### config.mk
export PLATFORM = asap7
export DESIGN_NAME = uart_tx_flat
export DESIGN_NICKNAME = d
export VERILOG_FILES = /design/src/rtl/uart_pkg.sv /design/src/rtl/uart_tx_if.sv /design/src/rtl/en_uart_tx.sv /design/src/rtl/uart_tx.sv /design/src/flat_wrapper.sv
export SDC_FILE = /design/constraint.sdc
export NUM_CORES = 1
export LEC_CHECK = 0
export ABC_AREA = 1
export BUFFER_PORTS_ARGS = -buffer_cell BUFx2_ASAP7_75t_R
export CORE_MARGIN = 1
export CORE_UTILIZATION = 60
export CORNER = BC
export DETAILED_ROUTE_END_ITERATION = 8
export PLACE_DENSITY_LB_ADDON = 0.1
export SLEW_MARGIN = 20
export SYNTH_ARGS = -nofsm -noshare
export SYNTH_HDL_FRONTEND = slang
export SYNTH_HIERARCHICAL = 1
export SYNTH_MINIMUM_KEEP_SIZE = 0
export SYNTH_SLANG_ARGS = --single-unit
### constraint.sdc
# times in ps, capacitances in fF
create_clock -name clk -period 305 [get_ports clk]
set_clock_uncertainty 15 [all_clocks]
set_input_delay 30.5 -clock clk [delete_from_list [all_inputs] [get_ports clk]]
set_output_delay 30.5 -clock clk [all_outputs]
set_load 5 [all_outputs]
### src/rtl/uart_pkg.sv
// Shared UART definitions: frame state encoding and bit-period arithmetic,
// used by both the transmit and receive sides.
package uart_pkg;

    typedef enum logic [2:0] {
        ST_IDLE   = 3'd0,
        ST_START  = 3'd1,
        ST_DATA   = 3'd2,
        ST_PARITY = 3'd3,
        ST_STOP   = 3'd4
    } uart_state_e;

    // Clocks per line bit; integer truncation of the ratio.
    function automatic int calc_bit_cycles(input int clk_freq, input int baud_rate);
        return clk_freq / baud_rate;
    endfunction

endpackage

### src/rtl/uart_tx_if.sv
// Byte handshake and line/status signals between an upstream byte source
// (master) and the UART transmitter (slave).
interface uart_tx_if;
    logic       i_valid;
    logic [7:0] i_data;
    logic       o_ready;
    logic       o_tx;
    logic       o_busy;
    logic       o_done;

    modport master (
        output i_valid,
        output i_data,
        input  o_ready,
        input  o_tx,
        input  o_busy,
        input  o_done
    );

    modport slave (
        input  i_valid,
        input  i_data,
        output o_ready,
        output o_tx,
        output o_busy,
        output o_done
    );
endinterface

### src/rtl/en_uart_tx.sv
// Bit-period timer: counts 0..BIT_CYCLES-1 and wraps, with a one-cycle tick
// on the final count. restart_i realigns the period to a new frame.
module en_uart_tx #(
    parameter int BIT_CYCLES = 868
) (
    input  logic clk,
    input  logic rst,
    input  logic restart_i,
    output logic tick_o
);
    localparam int CW = (BIT_CYCLES > 1) ? $clog2(BIT_CYCLES) : 1;
    localparam logic [CW-1:0] LAST = CW'(BIT_CYCLES - 1);

    logic [CW-1:0] cnt_q, cnt_d;

    // Next count: wrap at the last count, or realign on restart.
    always_comb begin
        cnt_d = cnt_q + CW'(1);
        if (restart_i || (cnt_q == LAST)) begin
            cnt_d = '0;
        end
    end

    // Count register with synchronous reset.
    always_ff @(posedge clk) begin
        if (rst) begin
            cnt_q <= '0;
        end else begin
            cnt_q <= cnt_d;
        end
    end

    assign tick_o = (cnt_q == LAST);

endmodule

### src/rtl/uart_tx.sv
// UART transmitter: accepts one byte per frame over a valid/ready handshake
// and shifts start, 8 data bits (LSB first), optional parity and 1-2 stop
// bits onto a registered, idle-high serial line.
//
//   state     | meaning
//   ----------+-------------------------------------------------
//   ST_IDLE   | line high, o_ready high, waiting for a byte
//   ST_START  | start bit (line low)
//   ST_DATA   | data bits 0..7, LSB first
//   ST_PARITY | parity bit (only reached when PARITY_EN=1)
//   ST_STOP   | stop bit(s) (line high), o_done on the final cycle
module uart_tx
    import uart_pkg::*;
#(
    parameter int CLK_FREQ   = 100000000,
    parameter int BAUD_RATE  = 115200,
    parameter int PARITY_EN  = 0,
    parameter int PARITY_ODD = 0,
    parameter int STOP_BITS  = 1
) (
    input logic     clk,
    input logic     rst,
    uart_tx_if.slave bus
);
    localparam int   BIT_CYCLES = calc_bit_cycles(CLK_FREQ, BAUD_RATE);
    localparam logic LAST_STOP  = (STOP_BITS == 2);

    if (!((STOP_BITS == 1) || (STOP_BITS == 2))) begin : g_bad_stop_bits
        $fatal(1, "uart_tx: STOP_BITS must be 1 or 2");
    end
    if (BIT_CYCLES < 1) begin : g_bad_bit_cycles
        $fatal(1, "uart_tx: CLK_FREQ must be at least BAUD_RATE");
    end

    uart_state_e state_q, state_d;
    logic [7:0]  data_q, data_d;
    logic [2:0]  bit_idx_q, bit_idx_d;
    logic        stop_idx_q, stop_idx_d;
    logic        tx_q, tx_d;
    logic        ready_q;
    logic        done;
    logic        tick;
    logic        accept;
    logic        parity_bit;

    assign accept     = bus.i_valid && ready_q;
    assign parity_bit = (^data_q) ^ (PARITY_ODD != 0);

    // The bit period starts fresh on the acceptance edge, so the start bit
    // lasts exactly one full period regardless of idle time.
    en_uart_tx #(
        .BIT_CYCLES(BIT_CYCLES)
    ) u_bit_timer (
        .clk      (clk),
        .rst      (rst),
        .restart_i(accept),
        .tick_o   (tick)
    );

    // Next-state, bit sequencing and line level for the coming cycle.
    always_comb begin
        state_d    = state_q;
        data_d     = data_q;
        bit_idx_d  = bit_idx_q;
        stop_idx_d = stop_idx_q;
        done       = 1'b0;

        case (state_q)
            ST_IDLE: begin
                if (accept) begin
                    state_d    = ST_START;
                    data_d     = bus.i_data;
                    bit_idx_d  = 3'd0;
                    stop_idx_d = 1'b0;
                end
            end
            ST_START: begin
                if (tick) begin
                    state_d   = ST_DATA;
                    bit_idx_d = 3'd0;
                end
            end
            ST_DATA: begin
                if (tick) begin
                    if (bit_idx_q == 3'd7) begin
                        state_d    = (PARITY_EN != 0) ? ST_PARITY : ST_STOP;
                        bit_idx_d  = 3'd0;
                        stop_idx_d = 1'b0;
                    end else begin
                        bit_idx_d = bit_idx_q + 3'd1;
                    end
                end
            end
            ST_PARITY: begin
                if (tick) begin
                    state_d    = ST_STOP;
                    stop_idx_d = 1'b0;
                end
            end
            ST_STOP: begin
                if (tick) begin
                    if (stop_idx_q == LAST_STOP) begin
                        state_d    = ST_IDLE;
                        stop_idx_d = 1'b0;
                        done       = 1'b1;
                    end else begin
                        stop_idx_d = 1'b1;
                    end
                end
            end
            default: begin
                state_d = ST_IDLE;
            end
        endcase

        // Line level is decided from the next state so the flop output
        // changes on the same edge as the state.
        case (state_d)
            ST_START:  tx_d = 1'b0;
            ST_DATA:   tx_d = data_d[bit_idx_d];
            ST_PARITY: tx_d = parity_bit;
            default:   tx_d = 1'b1;
        endcase
    end

    // State, latched byte, counters and registered line output.
    always_ff @(posedge clk) begin
        if (rst) begin
            state_q    <= ST_IDLE;
            data_q     <= '0;
            bit_idx_q  <= '0;
            stop_idx_q <= 1'b0;
            tx_q       <= 1'b1;
            ready_q    <= 1'b0;
        end else begin
            state_q    <= state_d;
            data_q     <= data_d;
            bit_idx_q  <= bit_idx_d;
            stop_idx_q <= stop_idx_d;
            tx_q       <= tx_d;
            ready_q    <= (state_d == ST_IDLE);
        end
    end

    assign bus.o_ready = ready_q;
    assign bus.o_tx    = tx_q;
    assign bus.o_busy  = (state_q != ST_IDLE);
    assign bus.o_done  = done;

endmodule

### src/flat_wrapper.sv
// flat-port wrapper written by rule: the top's interface ports become plain ports
module uart_tx_flat import uart_pkg::*;
#(
    parameter int CLK_FREQ   = 100000000,
    parameter int BAUD_RATE  = 115200,
    parameter int PARITY_EN  = 0,
    parameter int PARITY_ODD = 0,
    parameter int STOP_BITS  = 1
)
  (clk, rst, bus_i_valid, bus_i_data, bus_o_ready, bus_o_tx, bus_o_busy, bus_o_done);
  uart_tx_if bus_i ();
  input logic clk;
  input logic rst;
  input wire logic [$bits(bus_i.i_valid)-1:0] bus_i_valid;
  input wire logic [$bits(bus_i.i_data)-1:0] bus_i_data;
  output wire logic [$bits(bus_i.o_ready)-1:0] bus_o_ready;
  output wire logic [$bits(bus_i.o_tx)-1:0] bus_o_tx;
  output wire logic [$bits(bus_i.o_busy)-1:0] bus_o_busy;
  output wire logic [$bits(bus_i.o_done)-1:0] bus_o_done;
  assign bus_i.i_valid = bus_i_valid;
  assign bus_i.i_data = bus_i_data;
  assign bus_o_ready = bus_i.o_ready;
  assign bus_o_tx = bus_i.o_tx;
  assign bus_o_busy = bus_i.o_busy;
  assign bus_o_done = bus_i.o_done;
  uart_tx #(.CLK_FREQ(CLK_FREQ), .BAUD_RATE(BAUD_RATE), .PARITY_EN(PARITY_EN), .PARITY_ODD(PARITY_ODD), .STOP_BITS(STOP_BITS)) u_core (.clk(clk), .rst(rst), .bus(bus_i));
endmodule
# [Yosys cells after proc, flatten, opt, wreduce, memory -nomap -nowiden]
# Cells that the tools add are included.
# W data, S select, Z words.
[op_classes] n_addsub=2 multipliers=0 div_mod_pow=0 magnitude_cmp=1 eq_ne=14 n_shift=0 muxes=28 bitwise_logic=0 n_reduce_logical=9
[ops] op="$mux W3" count=11
[ops] op="$mux W8" count=2
[ops] op="$pmux W3 S5" count=1
[ops] op="$eq A3 B2 Y1 const B" count=4
[ops] op="$add A10 B1 Y10 const B" count=1
[ops] op="$eq A10 B10 Y1 const B" count=1
[ops] op="$mux W1" count=10
[ops] op="$pmux W3 S3" count=1
[ops] op="$ne A2 B1 Y1 const B" count=4
[ops] op="$reduce_xor A8 Y1" count=1
[ops] op="$eq A3 B1 Y1 const B" count=2
[ops] op="$eq A3 B3 Y1 const B" count=2
[ops] op="$logic_not A3 Y1" count=2
[ops] op="$reduce_and A6 Y1" count=1
[ops] op="$lt A3 B4 Y1 const B" count=1
[ops] op="$pmux W1 S4" count=1
[ops] op="$reduce_bool A4 Y1" count=1
[ops] op="$add A3 B1 Y3 const B" count=1
[ops] op="$bmux W1 S3" count=1
[ops] op="$pmux W1 S3" count=1
[ops] op="$reduce_bool A3 Y1" count=1
[ops] op="$ne A2 B2 Y1 const B" count=1
[ops] op="$reduce_or A2 Y1" count=1
[ops] op="$logic_and A1 B1 Y1" count=1
[ops] op="$logic_or A1 B1 Y1" count=1
[word_totals] ff_bits=27 latch_bits=0 ramBits=0 mem_bits_ro=0 inputBits=11 output_inout_bits=4 wordCells=61 n_memories=0

# [Logic depth before layout (Yosys ltp)]
# Gate-level depths: netlist of run 1.
[logic_depth] word_depth=7 ltp_mapped=14 ltp_nobuf=12

# [By module]
# Netlist of run 1, hierarchy kept.
[modules_own_cells] mod="uart_tx" instances=1 cells_each=134 area_per_inst_um2=16.140 seq_area_each_um2=4.666
[modules_own_cells] mod="en_uart_tx" instances=1 cells_each=66 area_per_inst_um2=8.923 seq_area_each_um2=2.916

# [Worst setup path after synthesis of run 1]
# OpenSTA, ideal clock, no wires.
[synth_timing] kind="reg-to-reg" startpoint="register u_core.u_bit_timer.cnt_q[1]" endpoint="register u_core.tx_q (netlist: u_core/bus.o_tx)" setup_ps=15.0 arrival_time_ps=236.1 t_required_ps=275.0 slack_ps=38.8 path_stages_with_launch=13 path_buffers=1 period_less_slack_ps=266.2 path_cell_list="DFFHQNx1 -> NOR2x2 -> AND3x1 -> AND4x1 -> BUFx3 -> INVx1 -> NOR3x1 -> OAI21x1 -> OAI21x1 -> OAI21x1 -> OAI21x1 -> NOR2x1 -> OAI21x1"
[synth_via] elab_chain_cells=6 elab_cells_between_ends=15 classes_between="eq/ne: 4; mux: 11"
[synth_lines] item="from (decl)" line="en_uart_tx.sv:14" source="logic [CW-1:0] cnt_q, cnt_d;"
[synth_lines] item="from (signal assigned)" line="en_uart_tx.sv:29" source="cnt_q <= cnt_d;"
[synth_lines] item="$eq A10 B10 Y1 (*)" line="en_uart_tx.sv:33" source="assign tick_o = (cnt_q == LAST);"
[synth_lines] item="named net u_core.tick" line="uart_tx.sv:42" source="logic tick;"
[synth_lines] item="$mux W3, on equally long branches" line="uart_tx.sv:84, uart_tx.sv:78"
[synth_lines] item="$pmux W3 S3" line="uart_tx.sv:68" source="case (state_q)"
[synth_lines] item="$bmux W1 S3" line="uart_tx.sv:120" source="ST_DATA: tx_d = data_d[bit_idx_d];"
[synth_lines] item="$mux W1 (implied by the code)" line="uart_tx.sv:120"
[synth_lines] item="$pmux W1 S3 (*)" line="uart_tx.sv:118" source="case (state_d)"
[synth_lines] item="to (signal assigned)" line="uart_tx.sv:140" source="tx_q <= tx_d;"
[synth_lines] item="to (decl)" line="uart_tx.sv:39" source="logic tx_q, tx_d;"
# The timed path passes the listed nets; every way through them passes the cells marked *. The select of a mux whose other input is x is not followed.
# A chain may end at the register's enable or synchronous reset.

# [Worst setup path in the final report of run 1]
[layout_timing] startpoint="register u_core.u_bit_timer.cnt_q[0]" endpoint="register u_core.tx_q (netlist: u_core/bus.o_tx)"
# Same word-level chain as after synthesis.

==> metrics, run 1 <==
status=completed; gpl congestion=0.487; DR vias=1,515; utilization after layout=68.2%; Setup Fix Bufs, Post-CTS=0; antenna-violating nets left=0; core area=39.9 sq um; clock root cell=BUFx2; DR pass1 iterations=2; crit-path cells=NOR2x2 -> AND3x1 -> AND4x1 -> INVx1 -> NOR3x1 -> OAI21x1 -> OAI21x1 -> OAI21x1 -> OAI21x1 -> NOR2x1 -> OAI21x1; RSZ-0062 raised after global routing=no; Vias/cell=5.83; CTS tree=built; Yosys reg bits=26; row count=23; min Tclk post-route=274 ps; Reg power frac=54.7%; Synth cell types=26; Hold WC Path Type=in -> reg; Reg2Reg Setup Slack=31 ps; area growth from synthesis to layout=8.67%; synthesized area=25.1 sq um; layout cell share with drive strength beyond 1=29.4%; Hold Vio Cnt, Final=0; Int Power=181 uW; Ports=15; placed cells=255; sum of negative setup slack=0 ps; Critical Path AT=288 ps; Worst path slowest cell=DFFHQNx1; Post-CTS Resized=0; vias in the first global route=1,547; Max VDD drop=3.06 mV; Seq/Total Area, Yosys=30.3%; Synth top cells by count=DFFHQNx1 (26), INVx1 (24), OAI21x1 (23), NOR2x1 (22), NAND2x1 (19); Sw Ratio=29.4%; Post-Synthesis Net Count=211; most frequent cell after synthesis=DFFHQNx1; max_slew headroom=72.0%; Post-synth ARST share=0%; CP endpoint kind=flop; gr ovfl total=0; CP startpoint kind=flop; HPWL Detailed=308 microns; total track usage=7.06%; Sw Pwr=75.3 uW; Final #Nets=226; Power per Cell Area=9410 nW/um^2; n_diodes=0; worst-margin pin slew=89.6 ps; WL final=363 microns; Synth Flop Type=DFFHQNx1; die width=8.46 microns; Starting DRT DRC Count=20; clock slew at reported path FFs=33 ps; final-report setup violation count=0; DIE AREA=71.6 sq um; Yosys warning count=34; synthesized instance count=200; CP Data Required Time=318 ps; biggest cell delay along the critical path=60 ps; die height=8.46 microns; CP Max Fanout=6; max-cap violations=0; leading area contributor after synthesis=DFFHQNx1; Non-Filler Instances=260; final period utilization=89.9%; Sink Count=26; syn avg cell area=0.125 sq um; most used cell, CP=OAI21x1; Initial Utilization=62.8%; H-tree levels=1; clock buffer count from CTS=3; DRC Markers=0; Clk pwr share=23.5%; leakage power=0.0169 uW; hold_buf cts=1; Longest Clk Path Bufs=2; average wire per cell in the routed design=1.40 microns; synth top area cells=DFFHQNx1 (30%), OAI21x1 (11%), NOR2x1 (7.7%); share of the synthesized area in the top cell type=30.3%; Highest Clock Rate=3.65 GHz; combinational power share=21.7%; filler cell count=221; IO Port Bufs=14; Max Slew Vio Count=0; later-pin clock latency in the skew report=37 ps; first-pass GRT wire length=636 microns; largest net degree at the start of global routing=15; critical path class=reg -> reg
[kinds of logic (layout without fill, tap and decap cells)]
family                    Yosys count  after routing  synth area share (%)
AOI/OAI and AO/OA                  44             44                  19.9
xor gates and xnor gates           12             12                  7.80
buffers and inverters              39             53                  9.13
DFF                                26             26                  30.3
and+or+nand+nor                    79             79                  32.9
[worst paths after layout]
kind / from / to / cells past startpoint
hold / removal: rst / u_core/state_q[2] / 3
hold reg to reg: u_core/u_bit_timer/cnt_q[6] / u_core/u_bit_timer/cnt_q[6] / 2
setup reg to reg: u_core/u_bit_timer/cnt_q[0] / u_core/bus.o_tx / 11
setup / recovery: u_core/u_bit_timer/cnt_q[0] / u_core/bus.o_tx / 11
[metrics by stage]
step                      total power (uW)  worst slack, ps  area (sq um)  hold WS, ps
after floorplan                        195             38.8          25.1         11.9
after global placement                 200             37.0          26.8         28.7
after detailed placement               201             33.2          26.8         30.3
after CTS                              258             30.7          27.2         1.11
after global routing                   264             22.9          27.2         1.30
final                                  256             30.7          27.2         1.52
[cell usage in the layout, fill, tap and decap left out, types with 2 or more instances in the layout]
cell / instances
DFFHQNx1: 26
INVx1: 24
OAI21x1: 23
NOR2x1: 22
NAND2x1: 19
BUFx2: 18
AND2x2: 12
AOI21x1: 11
XOR2x2: 9
INVx2: 8
AO21x1: 7
AND3x1: 6
NAND3x1: 5
NAND2x2: 4
NOR2x2: 4
NOR3x1: 3
OA21x2: 2
AND4x1: 2
XOR2x1: 2
[registers in the layout (all words and copies together) (netlist names)]
register	flops
u_core/bus.o_tx	1
u_core/bit_idx_q	3
u_core/bus.o_ready	1
u_core/u_bit_timer/cnt_q	10
u_core/state_q	3
u_core/data_q	8
[area by class of cell]
class	instances	area, sq um	area share [%]
clock buffer	4	0.335	1.23
inverter	33	1.60	5.89
tap	46	1.34	4.93
timing repair buffer	16	1.18	4.34
multi-input combinational	135	15.2	55.8
sequential	26	7.58	27.8
[power by group through the flow]
stage	combinational (uW)	clock [uW]	sequential [uW]
after floorplan	51.9	0	143
after global placement	55.2	0	145
after detailed placement	55.7	0	145
after CTS	56.2	61.3	140
after global routing	58.2	64.7	141
final	55.7	60.4	140
[worst max-delay path: cells and delay by family (launching register included)]
| kind | cells | cell delay (ps) |
|---|---|---|
| buffers and inverters | 1 | 20 |
| AO/OA/AOI/OAI | 5 | 72 |
| flip-flops | 1 | 60 |
| AND/OR/NAND/NOR | 5 | 96 |
[metal layers]
layer	global-route usage (%)	share of wire [%]	up-vias	routed length, microns
M1	-	-	649	-
M2	16.6	40	801	145
M3	14.2	50	59	181
M4	1.86	8.0	6	29
M5	1.64	1.9	0	7
M6	0	0	0	0
M7	0	0	-	0
(Power assumes the default switching activity.)
==> inputs of run 2 (changes only) <==
Settings changed: ABC_AREA 1 to unset, CORE_ASPECT_RATIO set to 1.5, CORE_UTILIZATION 60 to 59, CTS_CLUSTER_SIZE set to 14.
==> run 2 against run 1 <==
Net effect:
- global-route usage increased by 0.44 points
- combinational power increased by 1%
- non-clock buffer count increased by 9
- largest cell class unchanged
- via count increased by 6.5%
==> metrics, run 2 <==
Synth cell types=34; M2 wire length=149 microns; core area=38.0 sq um; layout cell share with drive strength beyond 1=47.2%; crit path launch=u_core/u_bit_timer/cnt_q[5]; capture point of the worst reg-to-reg path=u_core/bus.o_tx; CTS tree=built; Crit path depth=10; power after layout=253 uW; Yosys warning count=34; worst setup path end=u_core/bus.o_tx; setup ws final=3.89 ps; clock root cell=BUFx2; Ports=15; H-tree levels=1; Reg2Reg Setup Slack=4 ps; DRC Markers=0; Sink Count=26; max-cap violations=0; clock buffer count from CTS=3; max_slew headroom=73.5%; biggest cell delay along the critical path=48 ps; syn avg cell area=0.131 sq um; worst-margin pin slew=84.8 ps; Highest Clock Rate=3.32 GHz; Critical R2R Launch=u_core/u_bit_timer/cnt_q[5]; Hold Vio Cnt, Final=0; most frequent cell after synthesis=DFFHQNx1; die width=7.10 microns; status=completed; CP Data Required Time=318 ps; die height=9.65 microns; CP Max Fanout=8; DR vias=1,613; IO Port Bufs=14; Hold Path Cell Cnt=4; delay-heaviest family, CP=simple AND/OR/NAND/NOR gates; area growth from synthesis to layout=13.8%; critical path class=reg -> reg; Post-Synthesis Net Count=186; average wire per cell in the routed design=1.60 microns; Yosys reg bits=26; share of the synthesized area in the top cell type=33.0%; final-report setup violation count=0; Initial Utilization=60.6%; Non-Filler Instances=251; leakage power=0.0174 uW; Synth top cells by count=DFFHQNx1 (26), NOR2x1 (12), OA21x2 (12), INVx1 (11), OR3x1 (11); Seq/Total Area, Yosys=33.0%; min Tclk post-route=301 ps; GRT Max-Usage Layer=M3; synth top area cells=DFFHQNx1 (33%), OA21x2 (5.3%), OA211x2 (5.1%); gr ovfl total=0; Min Hold Slack=2.46 ps; DR pass1 iterations=2; crit-path cells=OR4x1 -> NOR3x1 -> AND5x2 -> INVx2 -> OA211x2 -> OR5x1 -> AO21x1 -> OA31x2 -> AO32x1 -> OAI21x1; M3 Wirelength=226 microns; commonest non-fill, non-tap cells in the layout=DFFHQNx1 (25), BUFx2 (19), NOR2x1 (12), OA21x2 (12), OR3x1 (11); placed cells=243; M3 Resource Use GR=17.1%; antenna-violating nets left=0; M2 GRT Util=14.9%; Post-synth ARST share=0%; Vias/cell=6.43; WL final=401 microns; Hold WC Path Type=in -> reg; first-pass GRT wire length=667 microns; clock slew at reported path FFs=34 ps; Power per Cell Area=9680 nW/um^2; CP startpoint kind=flop; Top reg by flops=u_core/u_bit_timer/cnt_q; commonest non-fill, non-tap cell in the layout=DFFHQNx1; n_diodes=0; leading area contributor after synthesis=DFFHQNx1; Max Slew Vio Count=0; Longest Clk Path Bufs=2; largest net degree at the start of global routing=26; Bufs and invs on worst path=1; routed wl M4=16 microns; synthesized instance count=175; utilization after layout=68.9%; DIE AREA=68.5 sq um; HPWL Detailed=312 microns; Final #Nets=207; Synth Flop Type=DFFHQNx1; FF-to-FF path depth=10; row count=28; synthesized area=23.0 sq um; max reg flops=10; Regs by FF count=u_core/u_bit_timer/cnt_q: 10 flops, u_core/data_q: 8 flops; Critical Path AT=314 ps; final period utilization=98.7%; vias in the first global route=1,564; Starting DRT DRC Count=19; Worst path slowest cell=DFFHQNx2; CP endpoint kind=flop; total track usage=7.50%; Max VDD drop=3.93 mV; gpl congestion=0.515; pre-CTS WS=4.18 ps; later-pin clock latency in the skew report=38 ps; GR M4 Demand/Resource=1.65%
[run 2: worst reg2reg max path: stages (launching register included)]
cell and delay, ps:
DFFHQNx2 48, OR4x1 32, NOR3x1 13, AND5x2 33
INVx2 13, OA211x2 24, OR5x1 41, AO21x1 21
OA31x2 19, AO32x1 23, OAI21x1 9
[run 2: cells by family after synthesis]
logic type	after synthesis	synth area share [%]
xor+xnor	10	6.97
buf+inv	22	6.84
flops	26	33.0
simple gates	76	32.5
compound gates	41	20.7
[run 2: worst min-delay path by stage]
stage                  startpoint          endpoint  slack (ps)
global placement    bus_i_data[3]  u_core/data_q[3]          35
detailed placement  bus_i_data[3]  u_core/data_q[3]          36
CTS                 bus_i_data[0]  u_core/data_q[0]           2
global route        bus_i_data[4]  u_core/data_q[4]           2
finish              bus_i_data[0]  u_core/data_q[0]           2
floorplan           bus_i_data[3]  u_core/data_q[3]          22
[run 2: metal layers]
metal,share of wire (%),vias to the layer above
M1,-,664
M4,4.0,11
M3,56,57
M5,2.0,0
M7,0,-
M2,37,881
M6,0,0
[run 2: area by class of cell]
class,instances,area (sq um)
Inverter,13,0.656
Multi-Input combinational cell,127,14.0
Clock inverter,1,0.0729
Sequential cell,26,7.60
Tap cell,56,1.63
Timing Repair Buffer,25,1.95
Fill cell,228,11.8
Clock buffer,3,0.219
[run 2: stage by stage]
step	area, sq um	setup TNS, ps
2_1_floorplan	23.2	0
4_1_cts	26.0	0
3_3_place_gp	25.5	0
6_report	26.2	0
5_1_grt	26.2	-0.190
3_5_place_dp	25.5	0
[run 2: repair_timing]
action	CTS	global route
pin swaps	1	2
gates resized for setup	0	1
hold buffers	2	0
endpoints found under the hold margin	2	0
setup buffers	0	2
setup endpoints to repair	1	1
[run 2: power breakdown]
group          switching, uW  total, uW  internal [uW]
registers               5.53        140            135
clock network           41.5       57.0           15.5
logic                   25.7       56.3           30.6
==> inputs of run 3 (changes only) <==
Settings changed: ABC_AREA set to 1, CORE_UTILIZATION 59 to 60, REMOVE_ABC_BUFFERS set to 1, SLEW_MARGIN 20 to unset.
==> run 3 against run 2 <==
Net effect:
- sequential power barely moved
- clock power shrank 1%
- core utilization down 1.6 points
- via count fell by 3.2%
==> metrics, run 3 (synthesis gave the netlist of run 1 again) <==
layout cell share with drive strength beyond 1=29.8%; Sequential cell area=7.58 sq um; average wire per cell in the routed design=1.40 microns; gpl congestion=0.505; power after layout=253 uW; Vias/cell=5.72; vias in the first global route=1,613; Highest Clock Rate=3.62 GHz; Top reg by flops=u_core/u_bit_timer/cnt_q; capture point of the worst reg-to-reg path=u_core/bus.o_tx; area growth from synthesis to layout=10.2%; Post-CTS Resized=0; largest net degree at the start of global routing=16; later-pin clock latency in the skew report=39 ps; RSZ-0062 raised after global routing=no; antenna-violating nets left=0; CP endpoint kind=flop; max_slew headroom=72.2%; commonest non-fill, non-tap cells in the layout=DFFHQNx1 (26), INVx1 (24), OAI21x1 (23); filler cell count=225; Longest Clk Path Bufs=2; status=completed; max reg flops=10; die width=7.28 microns; core area=41.0 sq um; final-report setup violation count=0; Hold Vio Cnt, Final=0; Critical Path AT=290 ps; Critical R2R Launch=u_core/u_bit_timer/cnt_q[0]; Ports=15; gr ovfl total=0; DIE AREA=72.2 sq um; Final #Nets=227; WL final=382 microns; DR pass1 iterations=2; CP Max Fanout=6; area of the multi-input gates=15.2 sq um; Regs by FF count=u_core/u_bit_timer/cnt_q: 10 flops, u_core/data_q: 8 flops; DR vias=1,561; min Tclk post-route=276 ps; most used cell, CP=OAI21x1; row count=29; critical path class=reg -> reg; worst setup path end=u_core/bus.o_tx; clock root cell=BUFx2; CTS tree=built; die height=9.92 microns; max-cap violations=0; final period utilization=90.6%; leakage power=0.0169 uW; worst-margin pin slew=89.0 ps; DRC Markers=0; IO Port Bufs=14; H-tree levels=1; FF-to-FF path depth=11; Initial Utilization=61.1%; CP startpoint kind=flop; commonest non-fill, non-tap cell in the layout=DFFHQNx1; Max VDD drop=3.75 mV; Worst path slowest cell=DFFHQNx1; CP Data Required Time=319 ps; total track usage=7.07%; Max Slew Vio Count=0; biggest cell delay along the critical path=60 ps; clock buffer count from CTS=3; Power per Cell Area=9150 nW/um^2; Starting DRT DRC Count=20; Reg2Reg Setup Slack=29 ps; crit path launch=u_core/u_bit_timer/cnt_q[0]; clock slew at reported path FFs=35 ps; crit-path cells=NOR2x2 -> AND3x1 -> AND4x1 -> INVx1 -> NOR3x1 -> OAI21x1 -> OAI21x1 -> OAI21x1 -> OAI21x1 -> NOR2x1 -> OAI21x1; n_diodes=0; first-pass GRT wire length=656 microns; Sink Count=26; Hold WC Path Type=in -> reg; sum of negative setup slack=0 ps; HPWL Detailed=327 microns
run 3: changes by cell type in the layout (fill, tap and decap cells not counted), sizes merged, moves of 11 or more:
cell,delta
OR3,-11
OAI21,+14
NAND2,+13
INV,+20
NOR2,+14
run 3: what timing repair did:
action,CTS,global route
hold buffers,1,1
endpoints found under the hold margin,3,1
setup buffers,0,0
run 3: worst min path at each step:
stage / start / end / slack [ps] / depth (start not counted)
after CTS: rst / u_core/state_q[2] / 0.2 / 3
after global routing: bus_i_data[5] / u_core/data_q[5] / 1 / 4
after floorplan: rst / u_core/state_q[2] / 12 / 1
final: bus_i_data[7] / u_core/data_q[7] / 2 / 4
after global placement: u_core/u_bit_timer/cnt_q[6] / u_core/u_bit_timer/cnt_q[6] / 29 / 2
after detailed placement: u_core/u_bit_timer/cnt_q[6] / u_core/u_bit_timer/cnt_q[6] / 30 / 2
run 3: stage by stage:
step                util [%]  setup WS, ps  instance area (sq um)  hold WS, ps  instances
floorplan                  -          32.6                   24.4         11.9        194
global placement        66.3          38.5                   27.2         28.8        267
detailed placement      66.3          32.3                   27.2         29.7        267
CTS                     67.2          30.4                   27.5        0.174        272
global route            67.3          20.2                   27.6         1.39        273
finish                  67.3          28.8                   27.6         1.54        273
run 3: final cells by class:
| class | count | area share [%] |
|---|---|---|
| tap | 58 | 6.12 |
| clock inverter | 1 | 0.264 |
| inverter | 33 | 5.81 |
| timing repair buffer | 17 | 4.54 |
| multi-input combinational | 135 | 55.0 |
| clock buffer | 3 | 0.792 |
| sequential | 26 | 27.5 |
run 3: power breakdown:
part	internal (uW)	leakage [uW]	total [uW]	switching, uW
Sequential	134	0.00423	140	5.84
Clock	15.5	0.000179	56.3	40.8
Combinational	25.4	0.0125	56.2	30.8
run 3: routing by layer:
metal,routed length (microns),GRT usage [%]
M2,118,12.0
M3,229,17.5
M4,19,1.49
M5,15,2.46
M6,0,0
M7,0,0
run 3: critical path, delay by kind of cell (launching register included):
kind,cells,cell delay [ps]
AOI/OAI and AO/OA,5,73
and+or+nand+nor,5,96
buffers and inverters,1,20
DFF,1,60
